$ cat config.mk
export PLATFORM = asap7
export DESIGN_NAME = mc_control
export DESIGN_NICKNAME = d
export VERILOG_FILES = /design/src/rtl/mips_pkg.sv /design/src/rtl/mc_dispatch.sv /design/src/rtl/mc_control.sv
export SDC_FILE = /design/constraint.sdc
export NUM_CORES = 1
export LEC_CHECK = 0
export BUFFER_PORTS_ARGS = -buffer_cell BUFx2_ASAP7_75t_R
export CORE_UTILIZATION = 25
export CORNER = BC
export CTS_CLUSTER_DIAMETER = 20
export DETAILED_ROUTE_END_ITERATION = 16
export HOLD_SLACK_MARGIN = 2.0
export PLACE_DENSITY = 0.52
export SLEW_MARGIN = 20
export SYNTH_ARGS = -nofsm -noshare
export SYNTH_HDL_FRONTEND = slang
export SYNTH_SLANG_ARGS = --single-unit
$ cat constraint.sdc
# times in ps, capacitances in fF
create_clock -name i_clk -period 230 [get_ports i_clk]
set_input_delay 11.5 -clock i_clk [delete_from_list [all_inputs] [get_ports i_clk]]
set_output_delay 11.5 -clock i_clk [all_outputs]
set_load 2 [all_outputs]
$ cat src/rtl/mips_pkg.sv
`default_nettype none
// ============================================================================
// Module   : mips_pkg
// Purpose  : Shared opcode/function codes, control FSM states and mux codes
//            for the multi-cycle MIPS core.
// Revision : 1.0 - initial release
// ============================================================================
package mips_pkg;

    localparam logic [5:0] C_OP_RTYPE = 6'h00;
    localparam logic [5:0] C_OP_J     = 6'h02;
    localparam logic [5:0] C_OP_BEQ   = 6'h04;
    localparam logic [5:0] C_OP_BNE   = 6'h05;
    localparam logic [5:0] C_OP_ADDI  = 6'h08;
    localparam logic [5:0] C_OP_ADDIU = 6'h09;
    localparam logic [5:0] C_OP_ANDI  = 6'h0C;
    localparam logic [5:0] C_OP_ORI   = 6'h0D;
    localparam logic [5:0] C_OP_XORI  = 6'h0E;
    localparam logic [5:0] C_OP_LUI   = 6'h0F;
    localparam logic [5:0] C_OP_LW    = 6'h23;
    localparam logic [5:0] C_OP_SW    = 6'h2B;

    localparam logic [5:0] C_FN_SLL  = 6'h00;
    localparam logic [5:0] C_FN_SRL  = 6'h02;
    localparam logic [5:0] C_FN_SRA  = 6'h03;
    localparam logic [5:0] C_FN_JR   = 6'h08;
    localparam logic [5:0] C_FN_ADD  = 6'h20;
    localparam logic [5:0] C_FN_ADDU = 6'h21;
    localparam logic [5:0] C_FN_SUB  = 6'h22;
    localparam logic [5:0] C_FN_SUBU = 6'h23;
    localparam logic [5:0] C_FN_AND  = 6'h24;
    localparam logic [5:0] C_FN_OR   = 6'h25;
    localparam logic [5:0] C_FN_XOR  = 6'h26;
    localparam logic [5:0] C_FN_NOR  = 6'h27;
    localparam logic [5:0] C_FN_SLT  = 6'h2A;
    localparam logic [5:0] C_FN_SLTU = 6'h2B;

    typedef enum logic [3:0] {
        S_IDLE     = 4'd0,
        S_FETCH    = 4'd1,
        S_DECODE   = 4'd2,
        S_EXEC_R   = 4'd3,
        S_WB_R     = 4'd4,
        S_EXEC_I   = 4'd5,
        S_WB_I     = 4'd6,
        S_MEM_ADDR = 4'd7,
        S_MEM_RD   = 4'd8,
        S_WB_MEM   = 4'd9,
        S_MEM_WR   = 4'd10,
        S_BRANCH   = 4'd11,
        S_JUMP     = 4'd12,
        S_JR       = 4'd13,
        S_TRAP     = 4'd14
    } state_t;

    localparam logic [1:0] C_PC_SRC_ALU    = 2'b00;
    localparam logic [1:0] C_PC_SRC_ALUOUT = 2'b01;
    localparam logic [1:0] C_PC_SRC_JUMP   = 2'b10;
    localparam logic [1:0] C_PC_SRC_RS     = 2'b11;

    localparam logic [1:0] C_ALUB_RT      = 2'b00;
    localparam logic [1:0] C_ALUB_FOUR    = 2'b01;
    localparam logic [1:0] C_ALUB_IMM     = 2'b10;
    localparam logic [1:0] C_ALUB_IMM_SH2 = 2'b11;

    localparam logic [5:0] C_ALUOP_ADD   = 6'h08;
    localparam logic [5:0] C_ALUOP_SUB   = 6'h04;
    localparam logic [5:0] C_ALUOP_RTYPE = 6'h00;

    // R-type functions implemented by aluControl (JR is handled separately).
    function automatic logic is_alu_func(input logic [5:0] func);
        case (func)
            C_FN_SLL, C_FN_SRL, C_FN_SRA,
            C_FN_ADD, C_FN_ADDU, C_FN_SUB, C_FN_SUBU,
            C_FN_AND, C_FN_OR, C_FN_XOR, C_FN_NOR,
            C_FN_SLT, C_FN_SLTU: is_alu_func = 1'b1;
            default:             is_alu_func = 1'b0;
        endcase
    endfunction

endpackage
`default_nettype wire

$ cat src/rtl/mc_dispatch.sv
`default_nettype none
// ============================================================================
// Module   : mc_dispatch
// Purpose  : Combinational decode of opcode/func into the state that follows
//            DECODE, plus a legal-instruction flag.
// Revision : 1.0 - initial release
// ============================================================================
module mc_dispatch
    import mips_pkg::*;
(
    input  logic [5:0] i_opcode,
    input  logic [5:0] i_func,
    output state_t     o_next_state,
    output logic       o_legal
);

    always_comb begin
        o_next_state = S_TRAP;
        o_legal      = 1'b1;
        case (i_opcode)
            C_OP_RTYPE: begin
                if (i_func == C_FN_JR)
                    o_next_state = S_JR;
                else if (is_alu_func(i_func))
                    o_next_state = S_EXEC_R;
                else
                    o_legal = 1'b0;
            end
            C_OP_ADDI, C_OP_ADDIU, C_OP_ANDI,
            C_OP_ORI, C_OP_XORI, C_OP_LUI:  o_next_state = S_EXEC_I;
            C_OP_LW, C_OP_SW:               o_next_state = S_MEM_ADDR;
            C_OP_BEQ, C_OP_BNE:             o_next_state = S_BRANCH;
            C_OP_J:                         o_next_state = S_JUMP;
            default:                        o_legal = 1'b0;
        endcase
    end

endmodule
`default_nettype wire

$ cat src/rtl/mc_control.sv
`default_nettype none
// ============================================================================
// Module   : mc_control
// Purpose  : Multi-cycle main control FSM: fetch, decode, execute, memory and
//            writeback sequencing with datapath mux/enable generation.
// Revision : 1.0 - initial release
// ============================================================================
module mc_control
    import mips_pkg::*;
#(
    parameter bit ILLEGAL_TRAP = 1'b1
) (
    input  logic       i_clk,
    input  logic       i_rst,
    input  logic [5:0] i_opcode,
    input  logic [5:0] i_func,
    input  logic       i_zero,
    input  logic       i_mem_ack,
    output logic       o_mem_req,
    output logic       o_mem_we,
    output logic       o_iord,
    output logic       o_ir_we,
    output logic       o_mdr_we,
    output logic       o_pc_we,
    output logic [1:0] o_pc_src,
    output logic       o_alu_src_a,
    output logic [1:0] o_alu_src_b,
    output logic [5:0] o_alu_op,
    output logic       o_reg_we,
    output logic       o_reg_dst,
    output logic       o_mem_to_reg,
    output logic       o_retire,
    output logic       o_trap
);

    state_t r_state;
    state_t w_dispatch;
    logic   w_legal;
    logic   w_decode_ok;
    logic   w_ack;

    mc_dispatch u_dispatch (
        .i_opcode     (i_opcode),
        .i_func       (i_func),
        .o_next_state (w_dispatch),
        .o_legal      (w_legal)
    );

    // Reset wins over a coincident ack: the transfer is abandoned, not completed.
    assign w_ack       = i_mem_ack & ~i_rst;
    assign w_decode_ok = w_legal || ILLEGAL_TRAP;

    always_ff @(posedge i_clk) begin
        if (i_rst) begin
            r_state <= S_IDLE;
        end else begin
            case (r_state)
                S_IDLE:     r_state <= S_FETCH;
                S_FETCH:    if (i_mem_ack) r_state <= S_DECODE;
                S_DECODE:   r_state <= w_decode_ok ? w_dispatch : S_FETCH;
                S_EXEC_R:   r_state <= S_WB_R;
                S_WB_R:     r_state <= S_FETCH;
                S_EXEC_I:   r_state <= S_WB_I;
                S_WB_I:     r_state <= S_FETCH;
                S_MEM_ADDR: r_state <= (i_opcode == C_OP_SW) ? S_MEM_WR : S_MEM_RD;
                S_MEM_RD:   if (i_mem_ack) r_state <= S_WB_MEM;
                S_WB_MEM:   r_state <= S_FETCH;
                S_MEM_WR:   if (i_mem_ack) r_state <= S_FETCH;
                S_BRANCH:   r_state <= S_FETCH;
                S_JUMP:     r_state <= S_FETCH;
                S_JR:       r_state <= S_FETCH;
                S_TRAP:     r_state <= S_TRAP;
                default:    r_state <= S_IDLE;
            endcase
        end
    end

    always_comb begin
        o_mem_req    = 1'b0;
        o_mem_we     = 1'b0;
        o_iord       = 1'b0;
        o_ir_we      = 1'b0;
        o_mdr_we     = 1'b0;
        o_pc_we      = 1'b0;
        o_pc_src     = C_PC_SRC_ALU;
        o_alu_src_a  = 1'b0;
        o_alu_src_b  = C_ALUB_RT;
        o_alu_op     = C_ALUOP_RTYPE;
        o_reg_we     = 1'b0;
        o_reg_dst    = 1'b0;
        o_mem_to_reg = 1'b0;
        o_retire     = 1'b0;
        o_trap       = 1'b0;
        case (r_state)
            S_FETCH: begin
                o_mem_req   = 1'b1;
                o_alu_src_b = C_ALUB_FOUR;
                o_alu_op    = C_ALUOP_ADD;
                o_ir_we     = w_ack;
                o_pc_we     = w_ack;
            end
            S_DECODE: begin
                o_alu_src_b = C_ALUB_IMM_SH2;
                o_alu_op    = C_ALUOP_ADD;
                o_retire    = ~w_decode_ok;
            end
            S_EXEC_R: begin
                o_alu_src_a = 1'b1;
                o_alu_src_b = C_ALUB_RT;
                o_alu_op    = C_ALUOP_RTYPE;
            end
            S_WB_R: begin
                o_reg_we  = 1'b1;
                o_reg_dst = 1'b1;
                o_retire  = 1'b1;
            end
            S_EXEC_I: begin
                o_alu_src_a = 1'b1;
                o_alu_src_b = C_ALUB_IMM;
                o_alu_op    = i_opcode;
            end
            S_WB_I: begin
                o_reg_we = 1'b1;
                o_retire = 1'b1;
            end
            S_MEM_ADDR: begin
                o_alu_src_a = 1'b1;
                o_alu_src_b = C_ALUB_IMM;
                o_alu_op    = C_ALUOP_ADD;
            end
            S_MEM_RD: begin
                o_mem_req = 1'b1;
                o_iord    = 1'b1;
                o_mdr_we  = w_ack;
            end
            S_WB_MEM: begin
                o_reg_we     = 1'b1;
                o_mem_to_reg = 1'b1;
                o_retire     = 1'b1;
            end
            S_MEM_WR: begin
                o_mem_req = 1'b1;
                o_mem_we  = 1'b1;
                o_iord    = 1'b1;
                o_retire  = w_ack;
            end
            S_BRANCH: begin
                o_alu_src_a = 1'b1;
                o_alu_src_b = C_ALUB_RT;
                o_alu_op    = C_ALUOP_SUB;
                o_pc_src    = C_PC_SRC_ALUOUT;
                o_pc_we     = (i_opcode == C_OP_BNE) ? ~i_zero : i_zero;
                o_retire    = 1'b1;
            end
            S_JUMP: begin
                o_pc_we  = 1'b1;
                o_pc_src = C_PC_SRC_JUMP;
                o_retire = 1'b1;
            end
            S_JR: begin
                o_pc_we  = 1'b1;
                o_pc_src = C_PC_SRC_RS;
                o_retire = 1'b1;
            end
            S_TRAP: begin
                o_trap = 1'b1;
            end
            default: begin
            end
        endcase
    end

endmodule
`default_nettype wire

==> run summary, run 1 <==
ROUTING
------------------------------------------------------------------------------
DR DRC count                                                                 0
Top Metal Used                                                              M5
M3 Routed Length                                                        148 um
Violation count after the first detailed-route iteration                     9
Vias post-DR                                                             1,281
Average wire per standard cell                                         1.50 um
DR WL M4                                                                 29 um
Pre-antenna DRT Iters                                                        3
Number of nets still failing antenna checks after routing                    0
Wirelength, routed                                                      334 um
Via density per instance                                                  5.77
Routed length on M2                                                     143 um

PLACED DESIGN
------------------------------------------------------------------------------
Post-Place Cell Area                                                 17.2 um^2
Port bufs                                                                   37
Final HPWL from detailed placement                                      275 um
Routability Congestion                                                   0.543

POWER AND IR DROP
------------------------------------------------------------------------------
Leakage                                                                11.7 nW
Worst IR drop on VDD                                                   4.22 mV
Power per unit of standard cell area                              30,200 nW/um^2

STA
------------------------------------------------------------------------------
Crit share post-route                                                    0.850
Clk_skew                                                              0.808 ps
Setup Total Neg Slack                                                     0 ps
Slew @ Worst Pin                                                       53.2 ps
RSZ-0062 raised after global routing                                        no
Hold violation total from the final report                                   0
Min cycle time layout                                                   195 ps
Total count of max-transition violations in the final report                 0
Worst hold-check slack                                                 8.64 ps
Finish-stage setup viols                                                     0
Relative slew slack                                                      0.834
Maximum achievable frequency                                          5120 MHz

FINISH
------------------------------------------------------------------------------
Number of flip-flops in the largest register                                 4
Layout cell share with drive strength beyond 1                           0.565
Largest registers                                                   r_state x4
Layout Area Growth over Synthesis                                        27.8%
Total inserted antenna cells                                                 0
Number of nets at the end of the flow                                      186
Util after Layout                                                        0.327
Largest Register                                                       r_state
Final design instance area without fill                              17.5 um^2

DIE
------------------------------------------------------------------------------
Die W                                                                  9.40 um
Die Footprint                                                        88.4 um^2
Row count                                                                   27
Die Ht                                                                 9.40 um
Count of boundary I/O pins                                                  38
Placeable core area                                                  53.5 um^2
Initial cell density of the core                                         0.256

SYNTH
------------------------------------------------------------------------------
Post-synth design cell area                                          13.7 um^2
Post-synthesis cell count                                                  133
Mean post-synth cell area                                           0.103 um^2
Nets in the synthesized netlist                                            149
Simple-gate area share of the yosys netlist                              0.414
Post-synthesis compound-gate area fraction                               0.329
Area share of fa/ha/maj cells after synthesis                          0.00958
Seq cells post-synth                                                         4
Number of different library cells in the post-synthesis netlist             30
Xor-xnor portion of the synthesized cell area                           0.0234
Share of the yosys chip area belonging to registers                     0.0852
Yosys warning count                                                          1
Dominant combinational cell family by area after synthesis        simple AND/OR/NAND/NOR gates

CRITICAL PATH
------------------------------------------------------------------------------
Crit-path max cell delay                                                 55 ps
Reg-to-Reg Start                                                    r_state[2]
Worst-path cell chain                                             BUFx3 > NOR2x1 > AND3x1 > AND2x2 > BUFx2
Critical path arrival                                                   184 ps
Setup crit start kind                                                     flop
Worst setup startpoint                                              r_state[2]
Type of the setup path with the least slack                       flop to output pin
Worst-path cell with the longest stage delay                      DFFHQNx1_ASAP7_75t_R
Worst-path fanout max                                                       10
Critical Path Sink Type                                             output pin
Required time at the worst-slack endpoint                               219 ps

GLOBAL ROUTE
------------------------------------------------------------------------------
First-pass GRT wire length                                              530 um
Maximum number of pins on one net before global-route repair                16
Combined global-route utilization of all metal layers                   0.0458
Overflow left after global routing                                           0
Vias in the first global route                                           1,240

CLOCK TREE
------------------------------------------------------------------------------
CTS tree                                                                  done
CTS H-tree lvls                                                              1
Number of CTS-inserted buffers                                               3
Insertion delay to the later sink of the worst-skew pair                 25 ps
Clk slew on worst S/H paths                                               7 ps
Clock sink count                                                             4
Buffers from clock root to sink, at most                                     2
CTS Root Cell                                                     BUFx2_ASAP7_75t_R

RUN STATUS
------------------------------------------------------------------------------
Result of the run                                                    completed

RUN
------------------------------------------------------------------------------
Number of maximum-capacitance violations                                     0

MIN PATH
------------------------------------------------------------------------------
Type of the tightest min-delay check                              primary input to flop
Hold wc startpoint                                                       i_rst

==> where the power goes <==
group | total [mW] | switching, mW | internal, mW
clock network | 0.0277 | 0.0105 | 0.0172
logic | 0.429 | 0.214 | 0.215
registers | 0.0719 | 0.0204 | 0.0515
total | 0.528 | 0.245 | 0.284
==> Yosys cell counts <==
master | number | area share
AND2x2_ASAP7_75t_R | 19 | 0.12
AND3x1_ASAP7_75t_R | 13 | 0.083
AND4x1_ASAP7_75t_R | 3 | 0.022
AO21x1_ASAP7_75t_R | 6 | 0.038
AO221x1_ASAP7_75t_R | 3 | 0.032
AO32x1_ASAP7_75t_R | 1 | 0.0085
AOI211x1_ASAP7_75t_R | 2 | 0.026
AOI21x1_ASAP7_75t_R | 3 | 0.026
BUFx12f_ASAP7_75t_R | 1 | 0.019
BUFx2_ASAP7_75t_R | 4 | 0.021
BUFx3_ASAP7_75t_R | 2 | 0.013
BUFx6f_ASAP7_75t_R | 3 | 0.032
DFFHQNx1_ASAP7_75t_R | 4 | 0.085
INVx1_ASAP7_75t_R | 14 | 0.045
INVx2_ASAP7_75t_R | 2 | 0.0085
MAJx2_ASAP7_75t_R | 1 | 0.0096
NAND2x1_ASAP7_75t_R | 4 | 0.026
NAND2x2_ASAP7_75t_R | 1 | 0.011
NOR2x1_ASAP7_75t_R | 8 | 0.051
NOR3x1_ASAP7_75t_R | 1 | 0.012
OA211x2_ASAP7_75t_R | 7 | 0.060
OA21x2_ASAP7_75t_R | 11 | 0.082
OA31x2_ASAP7_75t_R | 2 | 0.032
OAI21x1_ASAP7_75t_R | 3 | 0.026
OR2x2_ASAP7_75t_R | 2 | 0.013
OR3x1_ASAP7_75t_R | 7 | 0.045
OR3x2_ASAP7_75t_R | 2 | 0.015
OR4x1_ASAP7_75t_R | 1 | 0.0075
OR4x2_ASAP7_75t_R | 1 | 0.0085
XOR2x2_ASAP7_75t_R | 2 | 0.023
==> what timing repair did <==
action / in CTS / in global routing
endpoints found under the setup margin: 0 / 0
hold endpoints to repair: 1 / 0
gates resized for setup: 0 / 0
hold buffers: 1 / 0
setup buffers: 0 / 0
==> metrics by stage <==
stage	power, mW	instances	worst slack [ps]
after detailed placement	0.502	218	46.4
after global routing	0.549	222	28.9
final	0.528	222	34.5
after CTS	0.531	222	35.2
after floorplan	0.426	133	57.6
after global placement	0.505	218	47.0
==> cell type report <==
type                       count  area [um^2]
timing repair buffer          42         3.18
fill                         292         36.0
inverter                      16        0.729
clock buffer                   3        0.219
sequential                     4         1.17
multi-input combinational    103         10.6
tap                           54         1.57
==> metal layers <==
metal,GRT usage,up-vias
M2,0.102,662
M1,-,534
M6,0,0
M4,0.0158,15
M5,0.0161,0
M7,0,-
M3,0.0882,70
==> cells by family after synthesis <==
family,Yosys count
and+or+nand+nor,62
AOI/OAI and AO/OA,38
buffers and inverters,26
DFF,4
xor gates and xnor gates,2
adders and majority gates,1
==> placed cells by master, fill, tap and decap left out, types with 3 or more instances in the layout <==
cell type             count
NAND2x1_ASAP7_75t_R       4
AO221x1_ASAP7_75t_R       3
AND3x1_ASAP7_75t_R       13
OA21x2_ASAP7_75t_R       11
AO21x1_ASAP7_75t_R        6
AOI21x1_ASAP7_75t_R       3
AND4x1_ASAP7_75t_R        3
OA211x2_ASAP7_75t_R       7
AND2x2_ASAP7_75t_R       19
INVx1_ASAP7_75t_R        14
BUFx2_ASAP7_75t_R        41
NOR2x1_ASAP7_75t_R        8
OR3x1_ASAP7_75t_R         7
BUFx3_ASAP7_75t_R         3
DFFHQNx1_ASAP7_75t_R      4
OAI21x1_ASAP7_75t_R       3
==> worst paths after layout <==
check	to	slack, ps	depth (start not counted)
worst max-delay path	o_alu_op[1]	35	5
worst min-delay path	r_state[2]	9	3
worst max register to register	r_state[3]	49	6
worst min register to register	r_state[0]	78	3
==> critical path: cells and delay by family (launching register included) <==
family,cells,cell delay [ps]
AND/OR/NAND/NOR,3,59
flip-flops,1,55
buffers and inverters,2,42
(Power assumes the default switching activity.)
==> run 2: changes to the inputs <==
--- a/config.mk
+++ b/config.mk
@@ -11,7 +11,7 @@
 export CTS_CLUSTER_DIAMETER = 20
 export DETAILED_ROUTE_END_ITERATION = 16
 export HOLD_SLACK_MARGIN = 2.0
-export PLACE_DENSITY = 0.52
+export PLACE_DENSITY = 0.54
 export SLEW_MARGIN = 20
 export SYNTH_ARGS = -nofsm -noshare
 export SYNTH_HDL_FRONTEND = slang
==> constraint.sdc (replaced) <==
# times in ps, capacitances in fF
create_clock -name i_clk -period 160 [get_ports i_clk]
set_input_delay 8 -clock i_clk [delete_from_list [all_inputs] [get_ports i_clk]]
set_output_delay 8 -clock i_clk [all_outputs]
set_load 2 [all_outputs]
==> run 2 against run 1 <==
  * The flow now finishes with violations (setup timing)
  * Largest cell class unchanged
  * Sequential share of layout area down 1.4 points
  * Critical path type unchanged
  * Sequential cell count unchanged
  * Register-to-register slack got worse by 62 ps
==> run summary, run 2 (synthesis results as in run 1) <==
DIE
-----------------------------------------------------------------------------
Count of boundary I/O pins                                                 38   unchanged
Placeable core area                                                 53.5 um^2   unchanged
Die W                                                                 9.40 um   unchanged
Die Ht                                                                9.40 um   unchanged
Row count                                                                  27   unchanged
Die Footprint                                                       88.4 um^2   unchanged
Initial cell density of the core                                        0.256   unchanged

ROUTING
-----------------------------------------------------------------------------
Number of nets still failing antenna checks after routing                   0   unchanged
DR DRC count                                                                0   unchanged
Pre-antenna DRT Iters                                                       3   unchanged
Wirelength, routed                                                     367 um   +9.9%
Average wire per standard cell                                        1.46 um   -3.2%
Violation count after the first detailed-route iteration                   17   +8
Via density per instance                                                 5.57   -3.4%
Vias post-DR                                                            1,404   +9.6%

STA
-----------------------------------------------------------------------------
Total count of max-transition violations in the final report                0   unchanged
Crit share post-route                                                    1.10
Final Worst Setup Slack                                              -16.7 ps   -51.2 ps
Maximum achievable frequency                                         5660 MHz
Slew @ Worst Pin                                                      29.5 ps   -23.7 ps
Clk_skew                                                              1.80 ps   +0.991 ps
RSZ-0062 raised after global routing                                      yes
Finish-stage setup viols                                                   21   +21
Worst hold-check slack                                                6.24 ps   -2.40 ps
Min cycle time layout                                                  177 ps
Hold violation total from the final report                                  0   unchanged
Relative slew slack                                                     0.908   +0.0742

FINISH
-----------------------------------------------------------------------------
Number of standard cells in the final layout excluding fillers            252   +14%
Commonest non-fill, non-tap cells in the layout                  BUFx3_ASAP7_75t_R, BUFx2_ASAP7_75t_R, BUFx6f_ASAP7_75t_R
Largest registers                                                  r_state x4
Number of nets at the end of the flow                                     215   +16%
Layout Area Growth over Synthesis                                       65.9%
Number of flip-flops in the largest register                                4   unchanged
Largest Register                                                      r_state
Commonest non-fill, non-tap cell in the layout                   BUFx3_ASAP7_75t_R
Layout cell share with drive strength beyond 1                          0.667   +0.101
Total inserted antenna cells                                                0   unchanged

CLOCK TREE
-----------------------------------------------------------------------------
CTS tree                                                                 done
Insertion delay to the later sink of the worst-skew pair                27 ps   about the same
Clock sink count                                                            4   unchanged
Clk slew on worst S/H paths                                              9 ps   +2 ps
CTS H-tree lvls                                                             1   unchanged
Number of CTS-inserted buffers                                              3   unchanged
CTS Root Cell                                                    BUFx2_ASAP7_75t_R
Buffers from clock root to sink, at most                                    2   unchanged

CRITICAL PATH
-----------------------------------------------------------------------------
Worst setup startpoint                                             r_state[1]
R2R setup slack                                                        -13 ps   -62 ps
Type of the setup path with the least slack                      flop to output pin
Critical path arrival                                                  169 ps   -15 ps
Worst reg2reg path depth                                                    8   +2
End of the worst register-to-register path                         r_state[2]
Required time at the worst-slack endpoint                              152 ps   -67 ps
Setup crit start kind                                                    flop
Reg-to-Reg Start                                                   r_state[2]
CP endpoint                                                           o_pc_we
Worst-path fanout max                                                      15   +5
Critical Path Sink Type                                            output pin

PLACED DESIGN
-----------------------------------------------------------------------------
Number of instances in the placed design                                  234   +7.3%
Port bufs                                                                  37   unchanged
Final HPWL from detailed placement                                     296 um   +7.6%
Routability Congestion                                                  0.539   -0.59%

GLOBAL ROUTE
-----------------------------------------------------------------------------
First-pass GRT wire length                                             578 um   +9.1%
Overflow left after global routing                                          0   unchanged
Maximum number of pins on one net before global-route repair               16   unchanged
Combined global-route utilization of all metal layers                  0.0509   +0.00517
Vias in the first global route                                          1,410   +14%

RUN STATUS
-----------------------------------------------------------------------------
Failing checks                                                   setup timing
Result of the run                                                finished, violations left

POWER AND IR DROP
-----------------------------------------------------------------------------
Power per unit of standard cell area                             49,600 nW/um^2   +64%
Worst IR drop on VDD                                                  7.35 mV   +74%
Leakage                                                               18.3 nW   +57%

RUN
-----------------------------------------------------------------------------
Number of maximum-capacitance violations                                    0   unchanged

MIN PATH
-----------------------------------------------------------------------------
Hold wc startpoint                                                      i_rst
Type of the tightest min-delay check                             primary input to flop

==> run 2: cell type report <==
class,instances,area [um^2]
inverter,16,0.816
sequential,4,1.20
fill,295,30.8
timing repair buffer,71,7.22
multi-input combinational,103,11.6
clock buffer,4,0.292
tap,54,1.57
==> run 2: report_power, final <==
| group | internal (mW) | leakage [nW] | switching [mW] | total [mW] |
|---|---|---|---|---|
| clock | 0.0326 | 0.174 | 0.0175 | 0.0501 |
| combinational | 0.577 | 17.4 | 0.397 | 0.974 |
| sequential | 0.0768 | 0.732 | 0.0249 | 0.102 |
| total | 0.686 | 18.3 | 0.440 | 1.13 |
==> run 2: how the worst min path moves through the flow <==
stage | end | slack [ps] | cells past startpoint
floorplan | r_state[2] | 4 | 1
global placement | r_state[2] | 22 | 2
detailed placement | r_state[2] | 21 | 2
CTS | r_state[2] | 4 | 3
global route | r_state[2] | 7 | 3
finish | r_state[2] | 6 | 3
==> run 2: layer usage <==
metal,vias to the layer above,routed length [um],track usage
M1,593,-,-
M2,725,137,0.0997
M5,2,25,0.0321
M3,59,178,0.105
M7,-,0,0
M6,0,0,0
M4,25,26,0.0112
==> run 2: per-stage QoR <==
stage	area, um^2	setup TNS [ps]	power [mW]	util	setup WS, ps
finish	22.7	-213	1.13	0.424	-16.7
global route	22.7	-306	1.16	0.424	-21.5
CTS	21.6	-220	1.07	0.403	-17.6
detailed placement	19.0	0	0.851	0.355	0.377
global placement	19.0	0	0.851	0.355	1.75
floorplan	13.9	-5.14	0.633	-	-2.20
==> run 2: repair_timing <==
item                                   in CTS  in global routing
hold buffers                                1                  0
cloned                                      1                  0
setup buffers                               9                  3
pin swaps                                  10                  5
setup endpoints to repair                  19                 23
endpoints found under the hold margin       1                  0
gates resized for setup                    42                 24
==> run 2: worst max-delay path, cell delays in order (launching register included) <==
cell and delay (ps):
DFFHQNx1_ASAP7_75t_R 42, BUFx6f_ASAP7_75t_R 21, AND4x1_ASAP7_75t_R 26, BUFx3_ASAP7_75t_R 16, AO221x1_ASAP7_75t_R 21, BUFx3_ASAP7_75t_R 14
==> run 3: changes to the inputs <==
--- a/config.mk
+++ b/config.mk
@@ -12,6 +12,7 @@
 export DETAILED_ROUTE_END_ITERATION = 16
 export HOLD_SLACK_MARGIN = 2.0
 export PLACE_DENSITY = 0.54
+export SETUP_SLACK_MARGIN = 2.0
 export SLEW_MARGIN = 20
 export SYNTH_ARGS = -nofsm -noshare
 export SYNTH_HDL_FRONTEND = slang
==> run 3 against run 2 <==
  * The run still ends with setup timing unresolved
  * Combinational power rose by 0.6%
  * Utilization rose by 0.082 points
  * First-iteration DRC count fell by 29%
  * Clock power barely moved
  * Global-route usage did not move
  * Setup slack barely moved
  * Cell count did not move
  * Clock-buffer cell count did not move
==> run summary, run 3 (synthesis results as in run 1) <==
RUN
-----------------------------------------------------------------------------
Number of maximum-capacitance violations                                    0   unchanged

POWER AND IR DROP
-----------------------------------------------------------------------------
Tot Pwr                                                               1.13 mW   +0.47%
Switch Pwr                                                             441 uW   +0.26%
Power per unit of standard cell area                             49,700 nW/um^2   +0.28%
Clock power share                                                       0.044   about the same
Switching share of total power                                          0.390   -0.000838
Internal power of the cells                                            690 uW   +0.61%
Part of the power in registers                                          0.090   about the same
Worst IR drop on VDD                                                  7.36 mV   +0.17%
Leakage                                                               18.4 nW   +0.48%
Combinational power share                                               0.866   about the same

CRITICAL PATH
-----------------------------------------------------------------------------
Critical path arrival                                                  169 ps   about the same
Required time at the worst-slack endpoint                              152 ps   about the same
Type of the setup path with the least slack                      flop to output pin
Worst-path fanout max                                                       5   -10
Setup crit start kind                                                    flop
Critical Path Sink Type                                            output pin

STA
-----------------------------------------------------------------------------
Setup Total Neg Slack                                                 -215 ps   -1.95 ps
Total count of max-transition violations in the final report                0   unchanged
Crit share post-route                                                    1.10   about the same
Hold violation total from the final report                                  0   unchanged
Final Worst Setup Slack                                              -16.7 ps   -0.0258 ps
Finish-stage setup viols                                                   21   unchanged
RSZ-0062 raised after global routing                                      yes
Slew @ Worst Pin                                                      29.6 ps   +0.0875 ps
Clk_skew                                                              1.82 ps   +0.0231 ps
Worst hold-check slack                                                6.24 ps   +0.00117 ps
Relative slew slack                                                     0.908   about the same
Maximum achievable frequency                                         5660 MHz   about the same
Min cycle time layout                                                  177 ps   +0.0258 ps

RUN STATUS
-----------------------------------------------------------------------------
Failing checks                                                   setup timing
Result of the run                                                finished, violations left

FINISH
-----------------------------------------------------------------------------
Layout cell share with drive strength beyond 1                          0.667   unchanged
Largest Register                                                      r_state
Commonest non-fill, non-tap cells in the layout                  BUFx3_ASAP7_75t_R, BUFx2_ASAP7_75t_R, BUFx6f_ASAP7_75t_R
Number of nets at the end of the flow                                     215   unchanged
Layout Area Growth over Synthesis                                       66.2%
Number of flip-flops in the largest register                                4   unchanged
Number of standard cells in the final layout excluding fillers            252   unchanged
Largest registers                                                  r_state x4
Commonest non-fill, non-tap cell in the layout                   BUFx3_ASAP7_75t_R
Total inserted antenna cells                                                0   unchanged
Util after Layout                                                       0.425   +0.000817
Final design instance area without fill                             22.8 um^2   +0.19%

CLOCK TREE
-----------------------------------------------------------------------------
CTS tree                                                                 done
Clock sink count                                                            4   unchanged
Insertion delay to the later sink of the worst-skew pair                27 ps   about the same
Number of CTS-inserted buffers                                              3   unchanged
Buffers from clock root to sink, at most                                    2   unchanged
CTS Root Cell                                                    BUFx2_ASAP7_75t_R
Clk slew on worst S/H paths                                              9 ps   about the same
CTS H-tree lvls                                                             1   unchanged

PLACED DESIGN
-----------------------------------------------------------------------------
Number of instances in the placed design                                  234   unchanged
Port bufs                                                                  37   unchanged
Final HPWL from detailed placement                                     296 um   unchanged
Post-Place Cell Area                                                19.0 um^2   unchanged
Routability Congestion                                                  0.539   unchanged
Worst setup slack before clock tree synthesis                        0.377 ps   unchanged

GLOBAL ROUTE
-----------------------------------------------------------------------------
Maximum number of pins on one net before global-route repair               16   unchanged
Combined global-route utilization of all metal layers                  0.0509   unchanged
Vias in the first global route                                          1,410   unchanged
First-pass GRT wire length                                             578 um   unchanged
Overflow left after global routing                                          0   unchanged

MIN PATH
-----------------------------------------------------------------------------
Type of the tightest min-delay check                             primary input to flop

DIE
-----------------------------------------------------------------------------
Initial cell density of the core                                        0.256   unchanged
Placeable core area                                                 53.5 um^2   unchanged
Die Ht                                                                9.40 um   unchanged
Die Footprint                                                       88.4 um^2   unchanged
Row count                                                                  27   unchanged
Die W                                                                 9.40 um   unchanged
Count of boundary I/O pins                                                 38   unchanged

ROUTING
-----------------------------------------------------------------------------
Average wire per standard cell                                        1.46 um   +0.27%
Via density per instance                                                 5.56   -0.14%
Violation count after the first detailed-route iteration                   12   -5
Pre-antenna DRT Iters                                                       2   -1
Vias post-DR                                                            1,402   -0.14%
Number of nets still failing antenna checks after routing                   0   unchanged
DR DRC count                                                                0   unchanged
Wirelength, routed                                                     368 um   +0.27%

-- run 3: cell types whose count changed in the layout (fill, tap and decap cells not counted) --
cell	delta
BUFx2_ASAP7_75t_R	-1
BUFx4f_ASAP7_75t_R	-1
BUFx3_ASAP7_75t_R	+1
BUFx6f_ASAP7_75t_R	+1
-- run 3: cell type report --
class / instances / area, um^2
clock buffers: 4 / 0.292
fillers: 292 / 30.8
inverters: 16 / 0.816
multi-input cells: 103 / 11.6
flip-flops and latches: 4 / 1.20
well taps: 54 / 1.57
repair buffers: 71 / 7.26
-- run 3: what timing repair did --
| action | 4_1_cts | 5_1_grt |
|---|---|---|
| setup buffers | 9 | 3 |
| setup endpoints to repair | 20 | 24 |
| cloned | 1 | 0 |
| pin swaps | 10 | 5 |
| gates resized for setup | 42 | 26 |
| hold endpoints to repair | 1 | 0 |
| hold buffers | 1 | 0 |
-- run 3: power groups by stage --
stage / logic [mW] / clock network [mW] / registers [mW]
finish: 0.980 / 0.0501 / 0.102
global route: 1.01 / 0.0527 / 0.104
CTS: 0.923 / 0.0506 / 0.100
detailed placement: 0.751 / 0 / 0.100
global placement: 0.751 / 0 / 0.100
floorplan: 0.529 / 0 / 0.104
-- run 3: worst paths after layout --
kind / start / end / slack [ps] / depth (start not counted)
worst max register to register: r_state[2] / r_state[2] / -13 / 8
worst min-delay path: i_rst / r_state[2] / 6 / 3
worst min register to register: r_state[1] / r_state[1] / 80 / 3
worst max-delay path: r_state[2] / o_pc_we / -17 / 5
-- run 3: critical path, cell delays in order (launching register included) --
cell	delay, ps
DFFHQNx2_ASAP7_75t_R	48
BUFx6f_ASAP7_75t_R	17
AND4x1_ASAP7_75t_R	25
BUFx3_ASAP7_75t_R	16
AO221x1_ASAP7_75t_R	21
BUFx3_ASAP7_75t_R	14
-- run 3: per-layer routing --
metal  wire [um]  GRT usage  share of wire
M3           178      0.105           0.48
M4            27     0.0112          0.073
M5            25     0.0321          0.068
M6             0          0              0
M2           136     0.0997           0.37
M7             0          0              0
